<file path="src/rtl/baby_ctrl_pkg.sv">
// rtl/baby_ctrl_pkg.sv - shared state encoding, opcodes and strobe bundle for the Baby sequencer
package baby_ctrl_pkg;

    typedef enum logic [3:0] {
        S_IDLE,
        S_INC,
        S_FADDR,
        S_FWAIT,
        S_FLATCH,
        S_DECODE,
        S_XPRE,
        S_RWAIT,
        S_RLATCH,
        S_XALU,
        S_WWAIT,
        S_WEND,
        S_CMP_SKIP,
        S_CMP_NOP,
        S_HALTED,
        S_FAULT
    } state_e;

    localparam logic [2:0] FUNC_JMP  = 3'd0;
    localparam logic [2:0] FUNC_JRP  = 3'd1;
    localparam logic [2:0] FUNC_LDN  = 3'd2;
    localparam logic [2:0] FUNC_STO  = 3'd3;
    localparam logic [2:0] FUNC_SUB  = 3'd4;
    localparam logic [2:0] FUNC_SUB2 = 3'd5;
    localparam logic [2:0] FUNC_CMP  = 3'd6;
    localparam logic [2:0] FUNC_STP  = 3'd7;

    localparam logic [1:0] ALU_NEG_B     = 2'b00;
    localparam logic [1:0] ALU_A_MINUS_B = 2'b01;
    localparam logic [1:0] ALU_A_PLUS_B  = 2'b10;

    typedef struct packed {
        logic       pc_clk;
        logic       pc_load_n;
        logic       pc_oe_n;
        logic       ir_load_n;
        logic       ir_oe_n;
        logic       mar_load_n;
        logic       mem_rd_n;
        logic       mem_wr_n;
        logic       acc_load_n;
        logic       acc_oe_n;
        logic       alu_a_load_n;
        logic       alu_b_load_n;
        logic [1:0] alu_op;
        logic       alu_oe_n;
        logic       halted;
        logic       fault;
    } strobes_t;

    localparam strobes_t STROBES_IDLE = '{
        pc_clk:       1'b0,
        pc_load_n:    1'b1,
        pc_oe_n:      1'b1,
        ir_load_n:    1'b1,
        ir_oe_n:      1'b1,
        mar_load_n:   1'b1,
        mem_rd_n:     1'b1,
        mem_wr_n:     1'b1,
        acc_load_n:   1'b1,
        acc_oe_n:     1'b1,
        alu_a_load_n: 1'b1,
        alu_b_load_n: 1'b1,
        alu_op:       ALU_NEG_B,
        alu_oe_n:     1'b1,
        halted:       1'b0,
        fault:        1'b0
    };

    function automatic logic is_wait(input state_e s);
        return (s == S_FWAIT) || (s == S_RWAIT) || (s == S_WWAIT);
    endfunction

    // Each state drives at most one bus source; func selects the operand/destination.
    function automatic strobes_t decode_strobes(input state_e s, input logic [2:0] func);
        strobes_t o;
        o = STROBES_IDLE;
        case (s)
            S_INC:      o.pc_clk = 1'b1;
            S_FADDR:    begin o.pc_oe_n = 1'b0; o.mar_load_n = 1'b0; end
            S_FWAIT,
            S_RWAIT:    o.mem_rd_n = 1'b0;
            S_FLATCH:   begin o.mem_rd_n = 1'b0; o.ir_load_n = 1'b0; end
            S_DECODE:   begin o.ir_oe_n = 1'b0; o.mar_load_n = 1'b0; end
            S_XPRE: begin
                o.alu_a_load_n = 1'b0;
                if (func == FUNC_JRP) o.pc_oe_n  = 1'b0;
                else                  o.acc_oe_n = 1'b0;
            end
            S_RLATCH: begin
                o.mem_rd_n = 1'b0;
                if (func == FUNC_JMP) o.pc_load_n    = 1'b0;
                else                  o.alu_b_load_n = 1'b0;
            end
            S_XALU: begin
                o.alu_oe_n = 1'b0;
                case (func)
                    FUNC_JRP: begin o.alu_op = ALU_A_PLUS_B;  o.pc_load_n  = 1'b0; end
                    FUNC_LDN: begin o.alu_op = ALU_NEG_B;     o.acc_load_n = 1'b0; end
                    default:  begin o.alu_op = ALU_A_MINUS_B; o.acc_load_n = 1'b0; end
                endcase
            end
            S_WWAIT:    begin o.acc_oe_n = 1'b0; o.mem_wr_n = 1'b0; end
            S_WEND:     o.acc_oe_n = 1'b0;
            S_CMP_SKIP: o.pc_clk = 1'b1;
            S_HALTED:   o.halted = 1'b1;
            S_FAULT:    o.fault = 1'b1;
            default:    ;
        endcase
        return o;
    endfunction

endpackage

</file>
<file path="src/rtl/baby_ready_timer.sv">
// rtl/baby_ready_timer.sv - reloadable down-counter flagging a store that never raises ready
module baby_ready_timer #(
    parameter int TIMEOUT = 255
) (
    input  logic clk_i,
    input  logic reset_i,
    input  logic load_i,
    input  logic count_i,
    output logic expired_o
);

    localparam int CW = (TIMEOUT > 1) ? $clog2(TIMEOUT) : 1;
    localparam logic [CW-1:0] LOAD_VAL = (TIMEOUT > 0) ? CW'(TIMEOUT - 1) : '0;

    logic [CW-1:0] cnt_q, cnt_d;

    always_comb begin
        cnt_d = cnt_q;
        if (load_i)
            cnt_d = LOAD_VAL;
        else if (count_i && (cnt_q != '0))
            cnt_d = cnt_q - CW'(1);
    end

    always_ff @(posedge clk_i) begin
        if (reset_i) cnt_q <= LOAD_VAL;
        else         cnt_q <= cnt_d;
    end

    // Fires on the TIMEOUT-th consecutive not-ready wait cycle.
    assign expired_o = (TIMEOUT != 0) && count_i && (cnt_q == '0);

endmodule

</file>
<file path="src/rtl/baby_control_sequencer.sv">
// rtl/baby_control_sequencer.sv - Moore fetch/decode/execute sequencer for the Baby datapath
module baby_control_sequencer
    import baby_ctrl_pkg::*;
#(
    parameter int READY_TIMEOUT = 255
) (
    input  logic       CLK,
    input  logic       RESET,
    input  logic       START,
    input  logic       STOP,
    input  logic       MEM_READY,
    input  logic [2:0] IR_FUNC,
    input  logic       ACC_NEG,
    output logic       PC_CLK,
    output logic       PC_LOAD_n,
    output logic       PC_OE_n,
    output logic       IR_LOAD_n,
    output logic       IR_OE_n,
    output logic       MAR_LOAD_n,
    output logic       MEM_RD_n,
    output logic       MEM_WR_n,
    output logic       ACC_LOAD_n,
    output logic       ACC_OE_n,
    output logic       ALU_A_LOAD_n,
    output logic       ALU_B_LOAD_n,
    output logic [1:0] ALU_OP,
    output logic       ALU_OE_n,
    output logic       HALTED,
    output logic       FAULT
);

    state_e     state_q, state_d;
    logic [2:0] func_q, func_d;
    logic       stop_q, stop_d;
    strobes_t   out_q;
    logic       timeout;
    logic       running;
    state_e     boundary;

    baby_ready_timer #(.TIMEOUT(READY_TIMEOUT)) u_ready_timer (
        .clk_i     (CLK),
        .reset_i   (RESET),
        .load_i    (!is_wait(state_q)),
        .count_i   (is_wait(state_q) && !MEM_READY),
        .expired_o (timeout)
    );

    always_comb begin
        state_d  = state_q;
        func_d   = func_q;
        running  = (state_q != S_IDLE) && (state_q != S_HALTED) && (state_q != S_FAULT);
        boundary = (stop_q || STOP) ? S_HALTED : S_INC;
        case (state_q)
            S_IDLE,
            S_HALTED:   if (START && !STOP) state_d = S_INC;
            S_INC:      state_d = S_FADDR;
            S_FADDR:    state_d = S_FWAIT;
            S_FWAIT:    if (MEM_READY) state_d = S_FLATCH;
                        else if (timeout) state_d = S_FAULT;
            S_FLATCH:   state_d = S_DECODE;
            S_DECODE: begin
                func_d = IR_FUNC;
                case (IR_FUNC)
                    FUNC_JMP, FUNC_LDN:            state_d = S_RWAIT;
                    FUNC_JRP, FUNC_SUB, FUNC_SUB2: state_d = S_XPRE;
                    FUNC_STO:                      state_d = S_WWAIT;
                    FUNC_CMP:                      state_d = ACC_NEG ? S_CMP_SKIP : S_CMP_NOP;
                    default:                       state_d = S_HALTED;
                endcase
            end
            S_XPRE:     state_d = S_RWAIT;
            S_RWAIT:    if (MEM_READY) state_d = S_RLATCH;
                        else if (timeout) state_d = S_FAULT;
            S_RLATCH:   state_d = (func_q == FUNC_JMP) ? boundary : S_XALU;
            S_WWAIT:    if (MEM_READY) state_d = S_WEND;
                        else if (timeout) state_d = S_FAULT;
            S_XALU,
            S_WEND,
            S_CMP_SKIP,
            S_CMP_NOP:  state_d = boundary;
            S_FAULT:    state_d = S_FAULT;
            default:    state_d = S_IDLE;
        endcase
        // STOP is remembered until the next instruction boundary takes us to HALTED.
        stop_d = (state_d == S_HALTED) ? 1'b0 : (stop_q || (running && STOP));
    end

    always_ff @(posedge CLK) begin
        if (RESET) begin
            state_q <= S_IDLE;
            func_q  <= FUNC_JMP;
            stop_q  <= 1'b0;
            out_q   <= STROBES_IDLE;
        end else begin
            state_q <= state_d;
            func_q  <= func_d;
            stop_q  <= stop_d;
            out_q   <= decode_strobes(state_d, func_d);
        end
    end

    assign PC_CLK       = out_q.pc_clk;
    assign PC_LOAD_n    = out_q.pc_load_n;
    assign PC_OE_n      = out_q.pc_oe_n;
    assign IR_LOAD_n    = out_q.ir_load_n;
    assign IR_OE_n      = out_q.ir_oe_n;
    assign MAR_LOAD_n   = out_q.mar_load_n;
    assign MEM_RD_n     = out_q.mem_rd_n;
    assign MEM_WR_n     = out_q.mem_wr_n;
    assign ACC_LOAD_n   = out_q.acc_load_n;
    assign ACC_OE_n     = out_q.acc_oe_n;
    assign ALU_A_LOAD_n = out_q.alu_a_load_n;
    assign ALU_B_LOAD_n = out_q.alu_b_load_n;
    assign ALU_OP       = out_q.alu_op;
    assign ALU_OE_n     = out_q.alu_oe_n;
    assign HALTED       = out_q.halted;
    assign FAULT        = out_q.fault;

endmodule
</file>
<file path="config.mk">
export PLATFORM = ihp-sg13g2
export DESIGN_NAME = baby_control_sequencer
export DESIGN_NICKNAME = d
export VERILOG_FILES = /design/src/rtl/baby_ctrl_pkg.sv /design/src/rtl/baby_ready_timer.sv /design/src/rtl/baby_control_sequencer.sv
export SDC_FILE = /design/constraint.sdc
export NUM_CORES = 1
export LEC_CHECK = 0
export BUFFER_PORTS_ARGS = -buffer_cell sg13g2_buf_2
export CAP_MARGIN = 20
export CORE_AREA = 24 24 112 115
export DETAILED_ROUTE_END_ITERATION = 6
export DIE_AREA = 0 0 136 139
export PLACE_DENSITY = 0.72
export SLEW_MARGIN = 20
export SYNTH_ARGS = -nofsm -noshare
export SYNTH_HDL_FRONTEND = slang
export SYNTH_SLANG_ARGS = --single-unit
</file>
<file path="constraint.sdc">
create_clock -name CLK -period 1.7 [get_ports CLK]
set_clock_uncertainty 0.15 [all_clocks]
set_input_delay 0.17 -clock CLK [delete_from_list [all_inputs] [get_ports CLK]]
set_output_delay 0.17 -clock CLK [all_outputs]
set_load 0.02 [all_outputs]
</file>
==> flow_metrics.py, run 1 <==
metrics = {
    "pwr": {
        "p_leak_nw": 239,
        "ir_drop_mv": 3.37,
        "finalPower_mw": 1.62,
        "power_per_cell_area_mw_per_mm2": 402,
    },
    "timing": {
        "layout_setup_ws_ps": 64.6,
        "fmax_mhz": 611,
        "tightestPinTransition_ps": 264,
        "timing.final.max_slew_violations": 0,
        "drv_fanout": 0,
        "setup_viol": 0,
        "fin_crit_sh_pct": 96.2,
        "max-slew-margin-rel_pct": 89.5,
        "hold_violations": 0,
        "min_period_ps": 1640,
    },
    "critical_path": {
        "path_class": "in2reg",
        "reg2reg_depth": 8,
        "required_ps": 1660,
        "critPathCapture": "ALU_OE_n",
        "worstSetupStartpointType": "input port",
        "cp-startpoint": "IR_FUNC[2]",
        "worstSetupEndpointType": "register",
        "ff2ff_setup_slack_ps": 130,
        "worstPathArrival_ps": 1590,
        "worst_r2r_endpoint": "ALU_OE_n",
        "reg2reg_from": "state_q[0]",
        "cp_max_fo": 7,
    },
    "detailed_routing": {
        "drt_iter0_markers": 90,
        "drc": 0,
        "wl_metal2_um": 3140,
        "wl_um": 5660,
        "drt-vias-per-instance": 5.49,
        "dr_wl_metal3_um": 2300,
        "num_vias": 1586,
        "drtPass1Iterations": 4,
        "top_layer_used": "Metal4",
        "wl_metal4_um": 220,
        "post_drt_wl_per_cell_um": 19.6,
        "ant_nets": 0,
    },
    "cts": {
        "cts_root_buffer": "buf_4",
        "tritoncts": "built",
        "clk_pin_slew_ps": 40,
        "ctsLongestPathBuffers": 2,
        "cts.sinks": 33,
        "cts_buffers": 9,
        "h-tree-depth": 3,
        "worstSkewPairLatency_ps": 220,
    },
    "global_route": {
        "grt_overflow": 0,
        "grt_pass1_wl_um": 9120,
        "grt_max_degree": 9,
        "grt_pass1_vias": 1571,
        "grt.total_usage_pct": 4.40,
        "antenna_found_initial": 0,
    },
    "yosys": {
        "synth.avg_cell_area_um2": 16.6,
        "ys_seq_elements": 33,
        "synth_top_area_cell": "dfrbpq_1",
        "yosysUniqueCellTypes": 34,
        "synth-main-ff-cell": "dfrbpq_1",
        "syn-instance-count": 201,
        "synth_area_mm2": 0.00333,
        "yosysSeqAreaShare_pct": 48.5,
        "synth_top_area_share_pct": 48.5,
        "synth_area_leaders": "dfrbpq_1 (48%), nand2_1 (4.1%), o21ai_1 (3.3%)",
        "yosysMostFrequentCell": "dfrbpq_1",
        "synthTopCellsByCount": "dfrbpq_1 (33), nand2_1 (19), nor2_1 (13), o21ai_1 (12)",
        "ys_warn_count": 1,
    },
    "floorplan": {
        "initial_core_util_pct": 43.7,
        "die_y_um": 139,
        "n_tap_cell": 0,
        "fp.dieArea_mm2": 0.0189,
        "die_w_um": 136,
        "row_count": 23,
        "core_mm2": 0.00764,
        "io_pins": 26,
    },
    "hold_path": {
        "hold_path_class": "in2reg",
        "hold_depth": 3,
    },
    "finish": {
        "fin_nets": 293,
        "drive_gt1_share_pct": 15.6,
        "area_delta_synth_final_pct": 21.2,
        "diodes": 0,
        "final_util_pct": 52.9,
        "layout.cells.non_filler": 289,
    },
    "run_status": {
        "status": "finished clean",
    },
    "placement": {
        "pre_cts_ws_ps": 89.2,
        "placedCellCount": 268,
        "io_buffers": 25,
        "place_congestion": 0.465,
        "hpwl_um": 4420,
    },
    "job": {
        "max_cap_viol_count": 0,
    },
}
registers in the layout, summed over array words and instances, names as in the netlist, 2 cells and up:
signal and cells:
state_q 4, func_q 3, u_ready_timer.cnt_q 8, ALU_OP 2
layout make-up:
class	count	area, um^2
tie	33	240
sequential	33	1620
multi-input combinational	149	1530
fill	450	3600
clock buffer	9	131
clock inverter	7	38.1
timing repair buffer	49	439
inverter	9	49.0
timing repair:
action | in CTS | in global routing
hold buffers | 2 | 0
hold endpoints to repair | 2 | 0
setup buffers | 0 | 3
gates resized for setup | 0 | 2
endpoints found under the setup margin | 0 | 6
critical path, cell delays in order:
cell           delay, ps
dlygate4sd3_1        360
buf_2                110
nor2b_1               80
a221oi_1              90
o21ai_1              150
nand3_1              210
nor4_2               190
buf_2                130
buf_1                 70
nand2_1               40
cells in the final DEF (no fill, tap or decap), types with 2 or more instances in the layout:
cell type | Yosys | final
tiehi | 1 | 33
dfrbpq_1 | 33 | 32
buf_2 | 3 | 27
nand2_1 | 19 | 19
buf_1 | 2 | 19
inv_1 | 9 | 16
nor2_1 | 13 | 12
o21ai_1 | 12 | 12
nand3_1 | 11 | 11
a21oi_1 | 11 | 11
nor2b_1 | 9 | 9
nand2b_1 | 9 | 9
buf_4 | 2 | 9
nand3b_1 | 8 | 8
nor4_1 | 7 | 7
nand4_1 | 6 | 6
nor3_1 | 6 | 6
and2_1 | 5 | 5
a21o_1 | 4 | 4
xnor2_1 | 4 | 4
or2_1 | 3 | 3
nor4_2 | 3 | 3
and3_1 | 3 | 3
xor2_1 | 3 | 3
a221oi_1 | 2 | 2
mux2_1 | 2 | 2
and4_1 | 2 | 2
and4_2 | 2 | 2
or4_1 | 2 | 2
dlygate4sd3_1 | 0 | 2
routing by layer:
layer,up-vias,GRT usage [%]
Metal1,871,-
Metal2,684,11.6
Metal3,31,6.41
Metal4,0,0.119
Metal5,-,0
how the worst min path moves through the flow:
stage                from          to
2_1_floorplan       RESET  state_q[1]
3_3_place_gp    func_q[2]   func_q[2]
3_5_place_dp    func_q[2]   func_q[2]
4_1_cts        IR_FUNC[1]   func_q[1]
5_1_grt        IR_FUNC[1]   func_q[1]
6_report       IR_FUNC[1]   func_q[1]
power by group:
group	switching, mW	internal [mW]
clock network	0.185	0.206
logic	0.120	0.0753
registers	0.0118	1.03
metrics by stage:
step,TNS [ps],area (um^2),hold WS (ps)
floorplan,0,3570,112
global placement,0,3810,163
detailed placement,0,3810,168
CTS,0,4010,15.4
global route,-1.70,4040,31.6
finish,0,4040,30.3
cells by family after synthesis:
family          after synthesis  synth area share, %
mux                           2                 1.09
xor+xnor                      7                 3.05
simple gates                110                 32.5
flops                        33                 48.5
buf+inv                      18                 5.66
other cells                   1                0.218
compound gates               30                 8.98
No activity file was read; power rests on OpenSTA's default activity.
==> run 2: changes to the inputs <==
--- a/config.mk
+++ b/config.mk
@@ -8,9 +8,10 @@
 export BUFFER_PORTS_ARGS = -buffer_cell sg13g2_buf_2
 export CAP_MARGIN = 20
 export CORE_AREA = 24 24 112 115
+export CTS_BUF_LIST = sg13g2_buf_16
 export DETAILED_ROUTE_END_ITERATION = 6
 export DIE_AREA = 0 0 136 139
-export PLACE_DENSITY = 0.72
+export PLACE_DENSITY = 0.74
 export SLEW_MARGIN = 20
 export SYNTH_ARGS = -nofsm -noshare
 export SYNTH_HDL_FRONTEND = slang
==> constraint.sdc (replaced) <==
create_clock -name CLK -period 1.31 [get_ports CLK]
set_clock_uncertainty 0.15 [all_clocks]
set_input_delay 0.131 -clock CLK [delete_from_list [all_inputs] [get_ports CLK]]
set_output_delay 0.131 -clock CLK [all_outputs]
set_load 0.02 [all_outputs]
==> flow_metrics.py, run 2 (same netlist as run 1, synthesis figures left out) <==
metrics = {
    "cts": {
        "cts.sinks": 33,
        "h-tree-depth": 3,
        "clk_pin_slew_ps": 20,
        "cts_root_buffer": "buf_16",
        "tritoncts": "built",
        "ctsLongestPathBuffers": 2,
        "cts_buffers": 9,
        "worstSkewPairLatency_ps": 160,
    },
    "timing": {
        "grt_setup_unrepaired": "true",
        "tightestPinTransition_ps": 243,
        "max-slew-margin-rel_pct": 90.3,
        "fmax_mhz": 689,
        "layout_setup_ws_ps": -141,
        "holdWs_ps": 107,
        "hold_violations": 0,
        "fin_tns_setup_ps": -1830,
        "timing.final.max_slew_violations": 0,
        "min_period_ps": 1450,
        "fin_crit_sh_pct": 111,
        "drv_fanout": 0,
        "setup_viol": 21,
    },
    "global_route": {
        "grt_max_degree": 9,
        "grt.total_usage_pct": 5.16,
        "antenna_found_initial": 0,
        "grt_pass1_wl_um": 11000,
        "grt_pass1_vias": 1866,
        "grt_overflow": 0,
    },
    "critical_path": {
        "cp-startpoint": "state_q[2]",
        "cp_max_fo": 6,
        "ff2ff_setup_slack_ps": -140,
        "path_class": "reg2reg",
        "worstSetupEndpointType": "register",
        "worst_r2r_endpoint": "FAULT",
        "critPathCapture": "FAULT",
        "required_ps": 1200,
        "reg2reg_depth": 8,
        "reg2reg_from": "state_q[2]",
        "worstSetupStartpointType": "register",
        "worstPathArrival_ps": 1340,
    },
    "floorplan": {
        "io_pins": 26,
        "die_w_um": 136,
        "row_count": 23,
        "die_y_um": 139,
        "fp.dieArea_mm2": 0.0189,
        "initial_core_util_pct": 43.7,
        "n_tap_cell": 0,
        "core_mm2": 0.00764,
    },
    "finish": {
        "fin_nets": 380,
        "layout.cells.non_filler": 376,
        "diodes": 0,
        "largest_register_ff_count": 8,
        "area_delta_synth_final_pct": 56.1,
        "largestRegisters": "u_ready_timer.cnt_q x8, state_q x4, func_q x3",
        "drive_gt1_share_pct": 25.8,
        "top_register": "u_ready_timer.cnt_q",
        "final_cell_mix": "buf_1 (80), buf_2 (48), tiehi (33), dfrbpq_1 (29), nand2_1 (17)",
        "fin_area_mm2": 0.00521,
        "final_common_cell": "buf_1",
        "nFillCells": 382,
    },
    "detailed_routing": {
        "drc": 0,
        "post_drt_wl_per_cell_um": 18.4,
        "drt-vias-per-instance": 5.07,
        "drt_iter0_markers": 125,
        "ant_nets": 0,
        "num_vias": 1905,
        "wl_um": 6920,
        "drtPass1Iterations": 4,
    },
    "pwr": {
        "clkPwrFrac_pct": 43.9,
        "p_sw_share_pct": 18.6,
        "power_per_cell_area_mw_per_mm2": 602,
        "finalPower_mw": 3.14,
        "ir_drop_mv": 8.60,
        "power.switching_mw": 0.584,
        "seqPwrFrac_pct": 43.2,
        "p_leak_nw": 189,
        "internal_power_mw": 2.55,
        "p_comb_share_pct": 12.9,
    },
    "placement": {
        "place_congestion": 0.475,
        "placedCellCount": 334,
        "io_buffers": 25,
        "hpwl_um": 5210,
        "dpl-instance-area_mm2": 0.00435,
    },
    "job": {
        "max_cap_viol_count": 0,
    },
    "hold_path": {
        "min_from": "STOP",
        "hold_path_class": "in2reg",
    },
    "run_status": {
        "violations": "setup timing",
        "status": "complete, but fails checks",
    },
}
==> run 2: cell types whose count changed in the layout (fill, tap and decap cells not counted), sizes merged <==
| cell | previous run | this run |
|---|---|---|
| buf | 56 | 144 |
| dlygate4sd3 | 2 | 1 |
==> run 2: area by class of cell <==
cell class	count	area (um^2)	share of cell area (%)
Multi-Input combinational cell	149	1650	31.7
Sequential cell	33	1620	31.2
Timing Repair Buffer	136	1200	23.0
Clock buffer	9	408	7.84
Tie cell	33	240	4.60
Inverter	9	50.8	0.976
Clock inverter	7	38.1	0.732
==> run 2: per-layer routing <==
layer / vias to the layer above / GRT usage, % / wire (um)
Metal5: - / 0 / 0
Metal4: 0 / 0.263 / 231
Metal3: 44 / 7.33 / 2580
Metal2: 813 / 13.7 / 4110
Metal1: 1048 / - / -
==> run 2: how the worst min path moves through the flow <==
| stage | endpoint | cells past startpoint |
|---|---|---|
| floorplan | state_q[1] | 1 |
| global placement | state_q[2] | 2 |
| detailed placement | state_q[2] | 2 |
| CTS | stop_q | 5 |
| global route | stop_q | 5 |
| finish | stop_q | 5 |
==> run 2: timing repair <==
action,4_1_cts,5_1_grt
setup buffers,16,11
endpoints found under the setup margin,22,28
resized for setup,16,25
hold buffers,1,0
pin swaps,12,16
endpoints found under the hold margin,1,0
==> run 2: power by group through the flow <==
stage | Clock [mW] | Combinational (mW) | Sequential, mW
finish | 1.38 | 0.404 | 1.36
global route | 1.45 | 0.441 | 1.36
CTS | 1.41 | 0.343 | 1.36
detailed placement | 0 | 0.306 | 1.36
global placement | 0 | 0.298 | 1.36
floorplan | 0 | 0.198 | 1.37
==> run 2: critical path, cell delays in order, from the launching register on <==
cell and delay [ps]:
dfrbpq_2 230, buf_2 110, nand3_1 100, a21o_1 150, and3_2 120, buf_2 80
a21oi_2 100, buf_1 110, and4_2 180
==> run 2: through the flow <==
stage	worst slack, ps	util [%]
2_1_floorplan	-130	-
3_3_place_gp	-128	57.0
3_5_place_dp	-153	57.0
4_1_cts	-103	65.7
5_1_grt	-215	68.2
6_report	-141	68.2
==> run 3: changes to the inputs <==
--- a/config.mk
+++ b/config.mk
@@ -7,11 +7,11 @@
 export LEC_CHECK = 0
 export BUFFER_PORTS_ARGS = -buffer_cell sg13g2_buf_2
 export CAP_MARGIN = 20
-export CORE_AREA = 24 24 112 115
+export CORE_AREA = 30 30 118 121
 export CTS_BUF_LIST = sg13g2_buf_16
 export DETAILED_ROUTE_END_ITERATION = 6
-export DIE_AREA = 0 0 136 139
-export PLACE_DENSITY = 0.74
+export DIE_AREA = 0 0 148 151
+export PLACE_DENSITY = 0.72
 export SLEW_MARGIN = 20
 export SYNTH_ARGS = -nofsm -noshare
 export SYNTH_HDL_FRONTEND = slang
==> constraint.sdc (replaced) <==
create_clock -name CLK -period 1.88 [get_ports CLK]
set_clock_uncertainty 0.15 [all_clocks]
set_input_delay 0.188 -clock CLK [delete_from_list [all_inputs] [get_ports CLK]]
set_output_delay 0.188 -clock CLK [all_outputs]
set_load 0.02 [all_outputs]
==> flow_metrics.py, run 3 (same netlist as run 1, synthesis figures left out) <==
metrics = {
    "run_status": {
        "status": "finished clean",
    },
    "critical_path": {
        "path_class": "reg2reg",
        "cp_max_fo": 8,
        "worstSetupStartpointType": "register",
        "ff2ff_setup_slack_ps": 230,
        "cp-startpoint": "state_q[0]",
        "required_ps": 1770,
        "worst_r2r_endpoint": "ALU_OP[0]",
        "reg2reg_depth": 7,
        "reg2reg_from": "state_q[0]",
        "worstPathArrival_ps": 1530,
        "worstSetupEndpointType": "register",
    },
    "detailed_routing": {
        "wl_metal2_um": 3120,
        "drt_iter0_markers": 84,
        "drc": 0,
        "num_vias": 1557,
        "ant_nets": 0,
        "dr_wl_metal3_um": 2350,
        "drt-vias-per-instance": 5.66,
        "drtPass1Iterations": 4,
        "post_drt_wl_per_cell_um": 20.6,
        "wl_um": 5680,
        "wl_metal4_um": 205,
    },
    "placement": {
        "pre_cts_ws_ps": 265,
        "hpwl_um": 4430,
        "dpl-instance-area_mm2": 0.00373,
        "io_buffers": 25,
        "place_congestion": 0.508,
    },
    "finish": {
        "drive_gt1_share_pct": 15.3,
        "diodes": 0,
        "largest_register_ff_count": 8,
        "fin_area_mm2": 0.00418,
        "final_cell_mix": "dfrbpq_1 (33), tiehi (33), buf_2 (27), nand2_1 (19), inv_1 (16)",
        "largestRegisters": "u_ready_timer.cnt_q x8, state_q x4, func_q x3",
        "area_delta_synth_final_pct": 25.2,
        "fin_nets": 279,
        "top_register": "u_ready_timer.cnt_q",
    },
    "timing": {
        "holdWs_ps": 102,
        "layout_setup_ws_ps": 234,
        "setup_viol": 0,
        "min_period_ps": 1650,
        "fin_tns_setup_ps": 0,
        "hold_violations": 0,
        "fmax_mhz": 607,
        "tightestPinTransition_ps": 318,
        "timing.final.max_slew_violations": 0,
        "drv_fanout": 0,
        "max-slew-margin-rel_pct": 87.3,
        "grt_setup_unrepaired": "false",
        "fin_crit_sh_pct": 87.6,
    },
    "global_route": {
        "grt_pass1_wl_um": 9010,
        "grt_pass1_vias": 1530,
        "grt.total_usage_pct": 3.64,
        "grt_overflow": 0,
        "antenna_found_initial": 0,
        "grt_max_degree": 9,
    },
    "cts": {
        "clk_pin_slew_ps": 20,
        "worstSkewPairLatency_ps": 160,
        "cts_resized": 0,
        "h-tree-depth": 3,
        "cts_root_buffer": "buf_16",
        "ctsLongestPathBuffers": 2,
        "cts.sinks": 33,
        "cts_hold_buf": 0,
        "tritoncts": "built",
        "cts_buffers": 9,
        "cts_setup_buffers": 0,
    },
    "floorplan": {
        "n_tap_cell": 0,
        "core_mm2": 0.00793,
        "die_y_um": 151,
        "row_count": 24,
        "initial_core_util_pct": 42.1,
        "die_w_um": 148,
        "io_pins": 26,
        "fp.dieArea_mm2": 0.0223,
    },
    "pwr": {
        "finalPower_mw": 2.06,
        "ir_drop_mv": 4.09,
        "power_per_cell_area_mw_per_mm2": 493,
        "p_leak_nw": 253,
    },
    "hold_path": {
        "min_from": "IR_FUNC[2]",
        "hold_depth": 3,
        "hold_path_class": "in2reg",
        "holdPathEnd": "func_q[2]",
    },
    "job": {
        "max_cap_viol_count": 0,
    },
}
==> run 3: cell count changes in the layout (fill, tap and decap cells not counted), moves of 5 or more <==
cell / previous run / this run
buf_8: 7 / 0
nor4_1: 2 / 7
buf_2: 48 / 27
buf_1: 80 / 8
nor4_2: 8 / 3
==> run 3: layer usage <==
metal	vias to the layer above	global-route usage (%)	part of all wire, %
Metal4	0	0	3.6
Metal5	-	0	0
Metal2	672	9.77	55
Metal1	845	-	-
Metal3	40	5.33	41
==> run 3: area by class of cell <==
type                       count  area (um^2)
timing repair buffer          35          303
sequential                    33         1620
multi-input combinational    149         1520
tie                           33          240
inverter                       9         49.0
clock buffer                   9          408
clock inverter                 7         38.1
fill                         472         3750
==> run 3: worst max-delay path, cell delays in order (launching register included) <==
cell and delay, ps:
dfrbpq_1 210, buf_2 130, inv_1 110, a21o_1 140, and3_2 170, nand3_1 130
nor4_2 280, and4_1 200
==> run 3: power by group <==
group	internal [mW]	switching, mW
sequential	0.930	0.00994
combinational	0.0597	0.106
clock	0.705	0.250
==> run 3: metrics by stage <==
| stage | instances | util, % |
|---|---|---|
| 2_1_floorplan | 233 | - |
| 3_3_place_gp | 259 | 47.1 |
| 3_5_place_dp | 259 | 47.1 |
| 4_1_cts | 275 | 52.7 |
| 5_1_grt | 275 | 52.7 |
| 6_report | 275 | 52.7 |
==> run 3: how the worst max path moves through the flow <==
stage                           end  cells past startpoint
final                     ALU_OP[0]                      7
after global routing      ALU_OP[0]                      7
after CTS                 ALU_OP[0]                      7
after detailed placement  ALU_OP[0]                      7
after global placement      PC_OE_n                      7
after floorplan           ALU_OP[0]                      7
